$ cat config.mk
export PLATFORM = asap7
export DESIGN_NAME = clip_offset_ctrl
export DESIGN_NICKNAME = d
export VERILOG_FILES = /design/src/rtl/sim_dac_pkg.sv /design/src/rtl/clip_offset_ctrl_sat_counter16.sv /design/src/rtl/clip_offset_ctrl.sv
export SDC_FILE = /design/constraint.sdc
export NUM_CORES = 1
export LEC_CHECK = 0
export CAP_MARGIN = 40
export CORE_ASPECT_RATIO = 2
export CORE_MARGIN = 0.5
export CORE_UTILIZATION = 41
export CORNER = TC
export DETAILED_ROUTE_END_ITERATION = 7
export DONT_BUFFER_PORTS = 1
export GPL_ROUTABILITY_DRIVEN = 1
export PLACE_DENSITY = 0.66
export SYNTH_ARGS = -nofsm -noshare
export SYNTH_HDL_FRONTEND = slang
export SYNTH_SLANG_ARGS = --single-unit
$ cat constraint.sdc
# times in ps, capacitances in fF
create_clock -name clk -period 1380 [get_ports clk]
set_input_delay 69 -clock clk [delete_from_list [all_inputs] [get_ports clk]]
set_output_delay 69 -clock clk [all_outputs]
set_load 10 [all_outputs]
$ cat src/rtl/sim_dac_pkg.sv
// Shared types and helpers for the simulator DAC path: controller states,
// output full-scale code and the saturating counter increment.
package sim_dac_pkg;

    typedef enum logic [1:0] {
        ST_IDLE   = 2'd0,
        ST_ACCUM  = 2'd1,
        ST_UPDATE = 2'd2,
        ST_SETTLE = 2'd3
    } ctrl_state_e;

    localparam int unsigned DAC_BITS = 12;
    localparam logic [DAC_BITS-1:0] FULL_SCALE = 12'hFFF;

    function automatic logic [15:0] sat_inc16(input logic [15:0] v);
        sat_inc16 = (v == 16'hFFFF) ? v : (v + 16'd1);
    endfunction

endpackage

$ cat src/rtl/clip_offset_ctrl_sat_counter16.sv
// 16-bit saturating event counter with synchronous clear (clear wins).
// Only built when CLIP_OFFSET_STATS_EN is defined.
`ifdef CLIP_OFFSET_STATS_EN
module sat_counter16
    import sim_dac_pkg::*;
(
    input  logic        clk,
    input  logic        rst,
    input  logic        clr_i,
    input  logic        inc_i,
    output logic [15:0] cnt_o
);

    logic [15:0] cnt_q;
    logic [15:0] cnt_d;

    // Next count: clear, saturating increment or hold.
    always_comb begin
        cnt_d = cnt_q;
        if (clr_i) begin
            cnt_d = 16'h0000;
        end else if (inc_i) begin
            cnt_d = sat_inc16(cnt_q);
        end else begin
            cnt_d = cnt_q;
        end
    end

    // Count register.
    always_ff @(posedge clk or posedge rst) begin
        if (rst) begin
            cnt_q <= 16'h0000;
        end else begin
            cnt_q <= cnt_d;
        end
    end

    assign cnt_o = cnt_q;

endmodule
`endif

$ cat src/rtl/clip_offset_ctrl.sv
// Closed-loop pedestal controller for the clip stage offset, with optional
// saturating clip statistics (enabled by CLIP_OFFSET_STATS_EN).
module clip_offset_ctrl
    import sim_dac_pkg::*;
#(
    parameter int BITS_IN    = 34,
    parameter int BITS_OUT   = 12,
    parameter int WIN_LOG    = 10,
    parameter int SETTLE_CYC = 8,
    parameter int DEADBAND   = 2,
    parameter int LOCK_WINS  = 4,
    parameter int OFFSET_LIM = 2047
) (
    input  logic                       clk,
    input  logic                       rst,
    input  logic                       auto_en_i,
    input  logic signed [BITS_IN-1:0]  manual_offset_i,
    input  logic        [BITS_OUT-1:0] target_i,
    input  logic                       sample_valid_i,
    input  logic        [BITS_OUT-1:0] sample_i,
    input  logic                       stats_clr_i,
    output logic signed [BITS_IN-1:0]  offset_o,
    output logic                       locked_o,
    output logic                       busy_o,
    output logic        [15:0]         clip_lo_cnt_o,
    output logic        [15:0]         clip_hi_cnt_o
);

    localparam int ACC_W = BITS_OUT + WIN_LOG;
    localparam int SET_W = (SETTLE_CYC > 1) ? $clog2(SETTLE_CYC) : 1;
    localparam int IB_W  = $clog2(LOCK_WINS + 1);

    localparam logic signed [BITS_IN:0]  LIM_P  = (BITS_IN+1)'(OFFSET_LIM);
    localparam logic signed [BITS_IN:0]  ONE_P  = (BITS_IN+1)'(1);
    localparam logic        [BITS_OUT:0] DB_P   = (BITS_OUT+1)'(DEADBAND);
    localparam logic        [IB_W-1:0]   LOCK_P = IB_W'(LOCK_WINS);
    localparam logic        [SET_W-1:0]  SET_P  = SET_W'(SETTLE_CYC - 1);

    ctrl_state_e                state_q, state_d;
    logic        [ACC_W-1:0]    acc_q, acc_d;
    logic        [WIN_LOG-1:0]  cnt_q, cnt_d;
    logic        [SET_W-1:0]    set_q, set_d;
    logic        [IB_W-1:0]     inband_q, inband_d;
    logic signed [BITS_IN-1:0]  offset_q, offset_d;
    logic                       locked_q, busy_q;

    logic        [BITS_OUT-1:0] mean_s;
    logic signed [BITS_OUT:0]   err_s, err_neg_s;
    logic        [BITS_OUT:0]   err_mag_s;
    logic                       in_band_s;
    logic signed [BITS_IN:0]    off_ext_s, cand_s, clamp_s;

    // Truncating window mean and signed error against the target.
    assign mean_s    = acc_q[ACC_W-1 -: BITS_OUT];
    assign err_s     = $signed({1'b0, target_i}) - $signed({1'b0, mean_s});
    assign err_neg_s = -err_s;
    assign err_mag_s = err_s[BITS_OUT] ? err_neg_s : err_s;
    assign in_band_s = (err_mag_s <= DB_P);

    // One-LSB step toward the target, clamped; one extra bit avoids wrap.
    always_comb begin
        off_ext_s = {offset_q[BITS_IN-1], offset_q};
        if (err_s[BITS_OUT]) begin
            cand_s = off_ext_s - ONE_P;
        end else begin
            cand_s = off_ext_s + ONE_P;
        end
        if (cand_s > LIM_P) begin
            clamp_s = LIM_P;
        end else if (cand_s < -LIM_P) begin
            clamp_s = -LIM_P;
        end else begin
            clamp_s = cand_s;
        end
    end

    // Control FSM next state; dropping auto_en aborts from any state.
    always_comb begin
        state_d  = state_q;
        acc_d    = acc_q;
        cnt_d    = cnt_q;
        set_d    = set_q;
        inband_d = inband_q;
        offset_d = offset_q;
        if (!auto_en_i) begin
            state_d  = ST_IDLE;
            acc_d    = '0;
            cnt_d    = '0;
            set_d    = '0;
            inband_d = '0;
            offset_d = manual_offset_i;
        end else begin
            case (state_q)
                ST_IDLE: begin
                    state_d = ST_ACCUM;
                    acc_d   = '0;
                    cnt_d   = '0;
                end
                ST_ACCUM: begin
                    if (sample_valid_i) begin
                        acc_d = acc_q + ACC_W'(sample_i);
                        cnt_d = cnt_q + WIN_LOG'(1);
                        if (cnt_q == {WIN_LOG{1'b1}}) begin
                            state_d = ST_UPDATE;
                        end else begin
                            state_d = ST_ACCUM;
                        end
                    end else begin
                        state_d = ST_ACCUM;
                    end
                end
                ST_UPDATE: begin
                    state_d = ST_SETTLE;
                    acc_d   = '0;
                    cnt_d   = '0;
                    set_d   = '0;
                    if (in_band_s) begin
                        if (inband_q != LOCK_P) begin
                            inband_d = inband_q + IB_W'(1);
                        end else begin
                            inband_d = inband_q;
                        end
                    end else begin
                        inband_d = '0;
                        offset_d = clamp_s[BITS_IN-1:0];
                    end
                end
                ST_SETTLE: begin
                    if (set_q == SET_P) begin
                        state_d = ST_ACCUM;
                        acc_d   = '0;
                        cnt_d   = '0;
                    end else begin
                        set_d = set_q + SET_W'(1);
                    end
                end
                default: begin
                    state_d = ST_IDLE;
                end
            endcase
        end
    end

    // Loop state and registered outputs.
    always_ff @(posedge clk or posedge rst) begin
        if (rst) begin
            state_q  <= ST_IDLE;
            acc_q    <= '0;
            cnt_q    <= '0;
            set_q    <= '0;
            inband_q <= '0;
            offset_q <= '0;
            locked_q <= 1'b0;
            busy_q   <= 1'b0;
        end else begin
            state_q  <= state_d;
            acc_q    <= acc_d;
            cnt_q    <= cnt_d;
            set_q    <= set_d;
            inband_q <= inband_d;
            offset_q <= offset_d;
            locked_q <= (inband_d == LOCK_P);
            busy_q   <= (state_d != ST_IDLE);
        end
    end

    assign offset_o = offset_q;
    assign locked_o = locked_q;
    assign busy_o   = busy_q;

`ifdef CLIP_OFFSET_STATS_EN
    logic lo_hit_s, hi_hit_s;

    assign lo_hit_s = sample_valid_i && (sample_i == {BITS_OUT{1'b0}});
    assign hi_hit_s = sample_valid_i && (sample_i == FULL_SCALE);

    sat_counter16 u_clip_lo (
        .clk   (clk),
        .rst   (rst),
        .clr_i (stats_clr_i),
        .inc_i (lo_hit_s),
        .cnt_o (clip_lo_cnt_o)
    );

    sat_counter16 u_clip_hi (
        .clk   (clk),
        .rst   (rst),
        .clr_i (stats_clr_i),
        .inc_i (hi_hit_s),
        .cnt_o (clip_hi_cnt_o)
    );
`else
    logic stats_clr_unused_s;

    assign stats_clr_unused_s = stats_clr_i;
    assign clip_lo_cnt_o      = 16'h0000;
    assign clip_hi_cnt_o      = 16'h0000;
`endif

endmodule

==> run metrics, run 1 <==
Pint=0.114 mW; CTS max path bufs=2; slew margin rel.=0.372; Vias/cell=8.11; Die ar.=roughly 340 um^2; Leak Pwr=roughly 90 nW; Pwr Total=0.203 mW; Setup TNS Final=0 ps; Levels on crit path=21; RSZ-0062 raised after global routing=no; Hold Vio Cnt, Final=0; Layout area overhead=4.47%; Max Slew Vio Count=0; Clock Sinks=76; M3 routed WL=between 1 and 1.5 mm; grt ovf=0; layout cell share with drive strength beyond 1=0.247; die width=about 13 um; RR Startpoint=acc_q[10]; nets=between 1000 and 1500; transition time of the tightest slew-check pin=between 200 and 250 ps; r2r setup slk=around 370 ps; Layout Cells excl Fill=about 1200; CTS tree=done; setup violators final=0; status=completed; largest net degree at the start of global routing=52; WL M4=376 um; Netlist Area Pre-Place=~120 um^2; sequential area share after synthesis=0.235; M2 WL=about 990 um; Max-Cap Viols=0; Worst Path Max Fanout=between 50 and 60; Clock power frac=0.297; critical path data required time=1415 ps; most frequent cell on the critical path=OR5x1; max frequency=986 MHz; Layout Utilization=0.434; Seq pwr share=0.300; via count=9583; vias in the first global route=approximately 8500; first-pass GRT wire length=4.37 mm; yosys warns=1; skew final=3.65 ps; PostCTS Resize Cnt=0; Setup Crit Path Kind=register to register; Die H=25.5 um; Tcrit/Tclk final=0.735; drt wl/cell=~2.4 um; Clk Latency, worst-skew pair=roughly 57 ps; worst slack, placed=between 300 and 400 ps; VDD IR max=between 0.6 and 0.7 mV; critical path, cell by cell=OR2x2 > FAx1 > MAJx2 > AO21x2 > AO21x2 > NAND2x2 > INVx3 > OAI21x1 > AND3x1 > NAND2x1 > OR5x1 > AO21x1 > OA21x2 > OA211x2 > FAx1 > INVx1 > OR3x1 > OR5x1 > OR5x1 > AO21x1 > AOI221x1; Root Driver=BUFx8; hold path cells=1; Setup crit end=offset_o[2]; cells after synthesis=between 900 and 1000; dpl cells=roughly 1200; crit path setup slack, layout=between 300 and 400 ps; CP Capture Type=register; Worst path top cell family by delay=simple AND/OR/NAND/NOR gates; Distinct cells, synth=50; Tightest Hold Check Type=input pin to register; DR iter-0 viols=roughly 250; P_sw=~0.09 mW; io pins=131; antenna fix cells=0; DR pass1 iterations=4; Filler cells=between 1000 and 1500; Tmin final=1014 ps; Rows=90; cells on worst reg2reg path=21; aggregate global-route resource usage=0.102; top_reg_cell synth=DFFASRHQNx1; Reg-to-Reg End=offset_o[2]; Reg clk slew, reported paths=17 ps; core area=295 um^2; critical path buffer and inverter count=2; CP startpoint kind=register; flops & latches, synth=76; Critical Path Max Stage Delay=between 90 and 100 ps; CTS buffer count=9; CTS HTree Levels=3; dpl hpwl=2.17 mm; Sw Share=0.440; pwr dens=1590 nW/um^2; Synth async-reset ratio=1.00; Worst EP arrival=1048 ps; combinational share of power=0.403; I/O Buffers=0; setup repair bufs after CTS=0; Worst Setup SP=acc_q[10]; remaining antenna violation count=0; Slowest cell on crit path=INVx3; DRC=0; Routed WL=2.87 mm; syn avg cell area=approximately 0.13 um^2; Initial Util=0.415; global placement routability congestion=0.566
-- stage by stage --
step                      hold WS (ps)  area, um^2
after floorplan                   55.8         127
after global placement            57.0         124
after detailed placement          58.1         125
after CTS                         8.16         128
after global routing              7.30         128
final                             12.3         128
-- layout by cell type (no fill, tap or decap), types with 6 or more instances in the layout --
cell type / instances
XNOR2x2: 67
AOI211x1: 6
AO22x1: 12
OR5x1: 20
OA211x2: 16
AND2x2: 32
BUFx8: 10
NOR2x1: 26
MAJx2: 19
AND4x1: 31
XOR2x2: 19
AND5x1: 6
AOI221x1: 9
OA21x2: 28
NAND2x1: 43
AO221x1: 31
DFFASRHQNx1: 76
OR2x2: 18
TIELOx1: 32
TIEHIx1: 76
INVx1: 91
OR4x1: 36
OAI22x1: 6
NOR3x1: 6
AND3x1: 39
AO21x1: 76
AO32x1: 7
AOI22x1: 9
AOI21x1: 24
OR3x1: 46
OAI21x1: 26
NAND3x1: 10
-- logic make-up (layout without fill, tap and decap cells) --
family / count (synthesis) / count (layout) / synth area share
AO/OA/AOI/OAI: 267 / 267 / 0.262
XOR/XNOR: 91 / 91 / 0.120
adder cells (fa/ha/maj): 24 / 24 / 0.0287
buffers and inverters: 203 / 118 / 0.103
flip-flops: 76 / 76 / 0.235
other: 2 / 108 / 0.000713
AND/OR/NAND/NOR: 317 / 317 / 0.251
-- final cells by class --
class	count	area [um^2]	share of cell area
Clock inverter	4	0.671	0.00524
Multi-Input combinational cell	699	81.1	0.633
Inverter	93	4.11	0.0321
Timing Repair Buffer	9	1.30	0.0101
Clock buffer	12	2.16	0.0168
Sequential cell	76	28.8	0.225
Tie cell	108	4.72	0.0369
Tap cell	180	5.25	0.0410
-- routing by layer --
layer  GRT usage  share of wire
M2         0.227           0.35
M3         0.207           0.50
M4        0.0358           0.13
M5        0.0266          0.023
M6             0              0
M7             0              0
-- synthesized netlist by cell type, types with 3 or more instances --
| library cell | instances | area [um^2] |
|---|---|---|
| AND2x2 | 32 | 2.80 |
| AND3x1 | 39 | 3.41 |
| AND4x1 | 31 | 3.16 |
| AND5x1 | 6 | 0.700 |
| AO21x1 | 76 | 6.65 |
| AO221x1 | 31 | 4.52 |
| AO22x1 | 12 | 1.57 |
| AO32x1 | 7 | 0.816 |
| AOI211x1 | 6 | 1.05 |
| AOI21x1 | 24 | 2.80 |
| AOI221x1 | 9 | 1.84 |
| AOI22x1 | 9 | 1.31 |
| BUFx2 | 90 | 6.56 |
| BUFx3 | 15 | 1.31 |
| BUFx6f | 3 | 0.437 |
| DFFASRHQNx1 | 76 | 28.8 |
| FAx1 | 5 | 1.02 |
| INVx1 | 92 | 4.02 |
| MAJx2 | 19 | 2.49 |
| NAND2x1 | 43 | 3.76 |
| NAND3x1 | 10 | 1.60 |
| NOR2x1 | 26 | 2.27 |
| NOR3x1 | 6 | 0.962 |
| OA211x2 | 16 | 1.87 |
| OA21x2 | 28 | 2.86 |
| OA22x2 | 3 | 0.437 |
| OA31x2 | 5 | 1.09 |
| OAI21x1 | 26 | 3.03 |
| OAI22x1 | 6 | 0.875 |
| OR2x2 | 18 | 1.57 |
| OR3x1 | 46 | 4.02 |
| OR4x1 | 36 | 3.67 |
| OR5x1 | 20 | 2.33 |
| XNOR2x1 | 4 | 0.700 |
| XNOR2x2 | 67 | 10.7 |
| XOR2x2 | 19 | 3.05 |
-- repair_timing --
item,4_1_cts,5_1_grt
endpoints found under the setup margin,0,0
endpoints found under the hold margin,1,0
hold buffers,1,0
-- state kept, by name, summed over array words and instances, names as in the netlist --
signal and count:
inband_q 3, busy_o 1, acc_q 22, state_q 2
cnt_q 10, offset_o 34, locked_o 1, set_q 3
-- worst min path at each step --
stage,start,to
6_report,auto_en_i,set_q[0]
3_3_place_gp,acc_q[1],acc_q[1]
5_1_grt,auto_en_i,set_q[0]
4_1_cts,auto_en_i,set_q[0]
3_5_place_dp,acc_q[1],acc_q[1]
2_1_floorplan,acc_q[1],acc_q[1]
-- power groups by stage --
stage | logic (mW) | registers, mW | clock network (mW)
after floorplan | 0.0863 | 0.0535 | 0
after detailed placement | 0.0813 | 0.0617 | 0
after CTS | 0.0816 | 0.0606 | 0.0609
final | 0.0820 | 0.0609 | 0.0604
after global placement | 0.0800 | 0.0617 | 0
after global routing | 0.0848 | 0.0614 | 0.0630
Note: power is estimated with default switching activity, not from simulation.
==> inputs of run 2 (changes only) <==
PLACE_DENSITY = 0.68   (was 0.66)
clock period = 870 ps   (was 1380 ps; I/O delays follow)
==> run metrics, run 2 (synthesis gave the netlist of run 1 again) <==
Die ar.=337 um^2 (unchanged); sequential cell area=28.8 um^2 (unchanged); first-pass GRT wire length=4.44 mm (was 4.37 mm); most common cell after layout, fill and taps aside=INVx1 (unchanged); Routed WL=2.89 mm (was 2.87 mm); vias in the first global route=8659 (was 8454); skew final=4.18 ps (was 3.65 ps); critical path data required time=917 ps (was 1415 ps); CTS max path bufs=2 (unchanged); Leak Pwr=92.3 nW (was 88.5 nW); cells on worst reg2reg path=20 (was 21); DRC=0 (unchanged); Reg clk slew, reported paths=19 ps (was 17 ps); dpl hpwl=2.14 mm (was 2.17 mm); Max Slew Vio Count=0 (unchanged); nets=1108 (was 1064); most frequent cells in the layout=91 x INVx1, 76 x AO21x1, 76 x DFFASRHQNx1, 76 x TIEHIx1, 67 x XNOR2x2 (unchanged); Worst Path Max Fanout=18 (was 51); Layout Cells excl Fill=1225 (was 1181); Setup crit end=offset_o[9] (was offset_o[2]); Sw Share=0.445 (was 0.440); Clk Latency, worst-skew pair=57 ps (about the same); Fin Hold WS=-0.116 ps (was 12.3 ps); CTS HTree Levels=3 (unchanged); Setup TNS Final=0 ps (unchanged); CTS buffer count=9 (unchanged); Initial Util=0.415 (unchanged); transition time of the tightest slew-check pin=196 ps (was 201 ps); io pins=131 (unchanged); core area=295 um^2 (unchanged); grt ovf=0 (unchanged); r2r setup slk=29 ps (was 366 ps); largest net degree at the start of global routing=43 (was 52); Setup Crit Path Kind=register to register (unchanged); max frequency=1190 MHz (was 986 MHz); dpl cells=1176 (was 1164); slew margin rel.=0.389 (was 0.372); Clock power frac=0.287 (was 0.297); multi-input combinational cell area=81.1 um^2 (unchanged); CP startpoint kind=register (unchanged); I/O Buffers=0 (unchanged); Filler cells=1493 (was 1492); max reg flops=34 (unchanged); Root Driver=BUFx8 (unchanged); drt wl/cell=2.36 um (was 2.43 um); Hold Vio Cnt, Final=1 (was 0); CP Capture Type=register (unchanged); Tightest Hold Check Type=input pin to asynchronous set/reset pin (was input pin to register); Vias/cell=7.86 (was 8.11); setup repair bufs after CTS=0 (unchanged); pwr dens=2460 nW/um^2 (was 1590 nW/um^2); Worst Setup SP=acc_q[11] (was acc_q[10]); RSZ-0062 raised after global routing=no (unchanged); die width=13.2 um (unchanged); combinational share of power=0.415 (was 0.403); CTS tree=done (unchanged); Clock Sinks=76 (unchanged); layout cell share with drive strength beyond 1=0.278 (was 0.247); Tcrit/Tclk final=0.967 (was 0.735); VDD IR max=0.767 mV (was 0.627 mV); violated checks=negative hold slack; antenna fix cells=0 (unchanged); remaining antenna violation count=0 (unchanged); Rows=90 (unchanged); Die H=25.5 um (unchanged); DR iter-0 viols=316 (was 248); setup violators final=0 (unchanged); Tmin final=841 ps (was 1014 ps); aggregate global-route resource usage=0.103 (was 0.102); RR Startpoint=acc_q[11] (was acc_q[10]); DR pass1 iterations=4 (unchanged); status=finished with violations (was completed); Layout area overhead=7.03% (was 4.47%); Worst EP arrival=888 ps (was 1048 ps); P_sw=0.144 mW (was 0.0894 mW); Max-Cap Viols=0 (unchanged); global placement routability congestion=0.568 (was 0.566); via count=9623 (was 9583); Seq pwr share=0.298 (was 0.300); Pint=0.179 mW (was 0.114 mW); Reg-to-Reg End=offset_o[9] (was offset_o[2])
==> run 2: cell count changes in the layout (fill, tap and decap cells not counted), sizes merged <==
cell / delta
BUF: +43
INV: +1
==> run 2: per-layer routing <==
layer / track usage / wire [um] / up-vias / share of wire
M1: - / - / 3504 / -
M2: 0.237 / 1040 / 5272 / 0.36
M3: 0.206 / 1410 / 769 / 0.49
M4: 0.0352 / 371 / 76 / 0.13
M5: 0.0234 / 67 / 2 / 0.023
M6: 0 / 5 / 0 / 0.0017
M7: 0 / 0 / - / 0
==> run 2: power groups by stage <==
| stage | clock network, mW | registers [mW] | logic [mW] |
|---|---|---|---|
| after floorplan | 0 | 0.0849 | 0.137 |
| after global placement | 0 | 0.0975 | 0.129 |
| after detailed placement | 0 | 0.0976 | 0.130 |
| after CTS | 0.0937 | 0.0959 | 0.134 |
| after global routing | 0.0979 | 0.0968 | 0.139 |
| final | 0.0928 | 0.0963 | 0.134 |
==> run 2: metrics by stage <==
step           hold WS [ps]  total power, mW  instance area [um^2]   util  setup WS [ps]
2_1_floorplan          33.1            0.222                   127      -           27.1
3_3_place_gp           33.7            0.226                   126  0.426           52.5
3_5_place_dp           33.8            0.228                   126  0.427           38.9
4_1_cts               0.579            0.323                   131  0.445           40.0
5_1_grt               0.917            0.334                   131  0.445           6.51
6_report             -0.116            0.323                   131  0.445           28.6
==> run 2: cell type report <==
cell class | instances | area share
Tap cell | 180 | 0.0400
Clock buffer | 11 | 0.0151
Clock inverter | 5 | 0.00544
Timing Repair Buffer | 53 | 0.0348
Tie cell | 108 | 0.0360
Inverter | 93 | 0.0313
Sequential cell | 76 | 0.220
Multi-Input combinational cell | 699 | 0.618
==> run 2: worst min-delay path by stage <==
stage | endpoint | depth (start not counted)
after floorplan | busy_o | 0
after global placement | busy_o | 0
after detailed placement | busy_o | 0
after CTS | acc_q[5] | 2
after global routing | acc_q[5] | 2
final | acc_q[16] | 2
==> run 2: worst max-delay path, cell delays in order (launching register included) <==
cell and delay (ps):
DFFASRHQNx1 77, FAx1 40, MAJx2 39, AO21x2 30, AO21x2 40, NAND2x2 53
INVx3 46, OAI21x1 33, AND3x1 36, NAND2x1 14, OR5x1 48, AO21x1 22
OA21x2 17, OA211x2 34, FAx1 77, INVx1 21, AND4x1 35, NAND3x1 11
OR5x1 64, AOI21x1 49, AOI221x1 32
==> run 2: repair_timing <==
item                      in CTS  in global routing
hold endpoints to repair      37                  0
hold buffers                  33                  0
resized for setup              0                  0
==> inputs of run 3 (changes only) <==
CORE_UTILIZATION = 59   (was 41)
PLACE_DENSITY = 0.88   (was 0.68)
==> run metrics, run 3 (synthesis gave the netlist of run 1 again) <==
status=completed (was finished with violations); CTS buffer count=9 (unchanged); dpl cells=1145 (was 1176); setup repair bufs after CTS=0 (unchanged); setup violators final=0 (unchanged); DR top layer=M5 (was M6); Layout Cells excl Fill=1229 (was 1225); Vias/cell=7.94 (was 7.86); Max-Cap Viols=0 (unchanged); Setup Crit Path Kind=register to register (unchanged); core area=206 um^2 (was 295 um^2); die width=11.2 um (was 13.2 um); RR Startpoint=acc_q[11] (unchanged); Root Driver=BUFx4 (was BUFx8); Worst Path Max Fanout=19 (was 18); slew margin rel.=0.202 (was 0.389); DR pass1 iterations=4 (unchanged); CTS HTree Levels=3 (unchanged); Worst EP arrival=885 ps (was 888 ps); Tmin final=827 ps (was 841 ps); cells on worst reg2reg path=20 (unchanged); Max Slew Vio Count=0 (unchanged); hold path cells=2; DRC=0 (unchanged); layout cell share with drive strength beyond 1=0.301 (was 0.278); r2r setup slk=43 ps (was 29 ps); dpl hpwl=2.19 mm (was 2.14 mm); VDD IR max=0.922 mV (was 0.767 mV); first-pass GRT wire length=4.39 mm (was 4.44 mm); largest net degree at the start of global routing=45 (was 43); max reg flops=34 (unchanged); critical path data required time=928 ps (was 917 ps); Routed WL=2.83 mm (was 2.89 mm); nets=1142 (was 1108); global placement routability congestion=0.599 (was 0.568); Layout area overhead=7.42% (was 7.03%); Rows=75 (was 90); Die H=21.4 um (was 25.5 um); CP startpoint kind=register (unchanged); M2 WL=698 um (was 1.04 mm); Setup TNS Final=0 ps (unchanged); skew final=5.23 ps (was 4.18 ps); antenna fix cells=0 (unchanged); M3 routed WL=1.68 mm (was 1.41 mm); WL M4=285 um (was 371 um); Hold Path Origin=manual_offset_i[3]; grt ovf=0 (unchanged); vias in the first global route=9158 (was 8659); Clk Latency, worst-skew pair=68 ps (was 57 ps); most common cell after layout, fill and taps aside=INVx1 (unchanged); RSZ-0062 raised after global routing=no (unchanged); I/O Buffers=0 (unchanged); most frequent cells in the layout=91 x INVx1, 76 x AO21x1, 76 x DFFASRHQNx1, 76 x TIEHIx1, 69 x BUFx2 (was 91 x INVx1, 76 x AO21x1, 76 x DFFASRHQNx1, 76 x TIEHIx1, 67 x XNOR2x2); Reg-to-Reg End=offset_o[2] (was offset_o[9]); transition time of the tightest slew-check pin=255 ps (was 196 ps); Reg clk slew, reported paths=26 ps (was 19 ps); Hold EP=offset_o[3]; Hold Vio Cnt, Final=0 (was 1); aggregate global-route resource usage=0.144 (was 0.103); CP Capture Type=register (unchanged); pwr dens=2260 nW/um^2 (was 2460 nW/um^2); PostCTS Resize Cnt=0 (unchanged); max frequency=1210 MHz (was 1190 MHz); Tcrit/Tclk final=0.950 (was 0.967); DR iter-0 viols=303 (was 316); Leak Pwr=93.5 nW (was 92.3 nW); Initial Util=0.597 (was 0.415); drt wl/cell=2.30 um (was 2.36 um); io pins=131 (unchanged); via count=9759 (was 9623); CTS tree=done (unchanged); Die ar.=239 um^2 (was 337 um^2); Tightest Hold Check Type=input pin to register (was input pin to asynchronous set/reset pin); CTS max path bufs=2 (unchanged); Clock Sinks=76 (unchanged); remaining antenna violation count=0 (unchanged)
[run 3: cell count changes in the layout (fill, tap and decap cells not counted), sizes merged]
| cell | delta |
|---|---|
| CKINVDC | -1 |
| BUF | +33 |
| INV | +2 |
[run 3: per-stage QoR]
stage	cell area, um^2	worst slack (ps)	power (mW)	hold slack, ps	utilization
after floorplan	127	27.1	0.222	33.1	-
after global placement	125	58.6	0.225	34.6	0.607
after detailed placement	125	54.3	0.227	34.7	0.610
after CTS	132	52.4	0.296	2.87	0.641
after global routing	132	23.2	0.306	1.28	0.641
final	132	43.1	0.297	6.54	0.641
[run 3: critical path, cell delays in order (launching register included)]
cell and delay (ps):
DFFASRHQNx1 80, FAx1 37, MAJx2 38, AO21x2 30
AO21x2 45, NAND2x2 43, INVx3 41, OAI21x1 34
AND3x1 36, NAND2x1 14, OR5x1 47, AO21x1 22
OA21x2 17, OA211x2 35, FAx1 79, INVx1 20
AND4x1 34, NAND3x1 12, OR5x1 64, AOI21x1 48
AOI221x1 32
[run 3: how the worst max path moves through the flow]
| stage | startpoint | end | slack [ps] | cells after the start |
|---|---|---|---|---|
| global route | acc_q[17] | offset_o[2] | 23 | 20 |
| floorplan | acc_q[10] | offset_o[10] | 27 | 24 |
| CTS | acc_q[19] | offset_o[2] | 52 | 20 |
| global placement | acc_q[17] | offset_o[2] | 59 | 20 |
| finish | acc_q[11] | offset_o[2] | 43 | 20 |
| detailed placement | acc_q[19] | offset_o[2] | 54 | 20 |
[run 3: power by group]
| part | internal (mW) | switching (mW) | leakage, nW | total [mW] |
|---|---|---|---|---|
| Combinational | 0.0556 | 0.0827 | 79.7 | 0.138 |
| Clock | 0.0229 | 0.0401 | 1.68 | 0.0630 |
| Sequential | 0.0780 | 0.0177 | 12.1 | 0.0957 |
[run 3: final cells by class]
type | instances | area, um^2
clock buffer | 10 | 0.991
clock inverter | 6 | 0.481
tie | 108 | 4.72
tap | 150 | 4.37
fill | 1036 | 73.8
timing repair buffer | 87 | 7.14
inverter | 93 | 4.11
multi-input combinational | 699 | 81.1
sequential | 76 | 28.8
[run 3: metal layers]
| layer | vias up | global-route usage |
|---|---|---|
| M7 | - | 0 |
| M3 | 743 | 0.354 |
| M1 | 3571 | - |
| M2 | 5292 | 0.242 |
| M4 | 153 | 0.0376 |
| M6 | 0 | 0 |
| M5 | 0 | 0.0547 |
[run 3: timing repair]
action                                  4_1_cts  5_1_grt
hold buffers                                 68        0
endpoints found under the hold margin        73        0
endpoints found under the setup margin        0        0
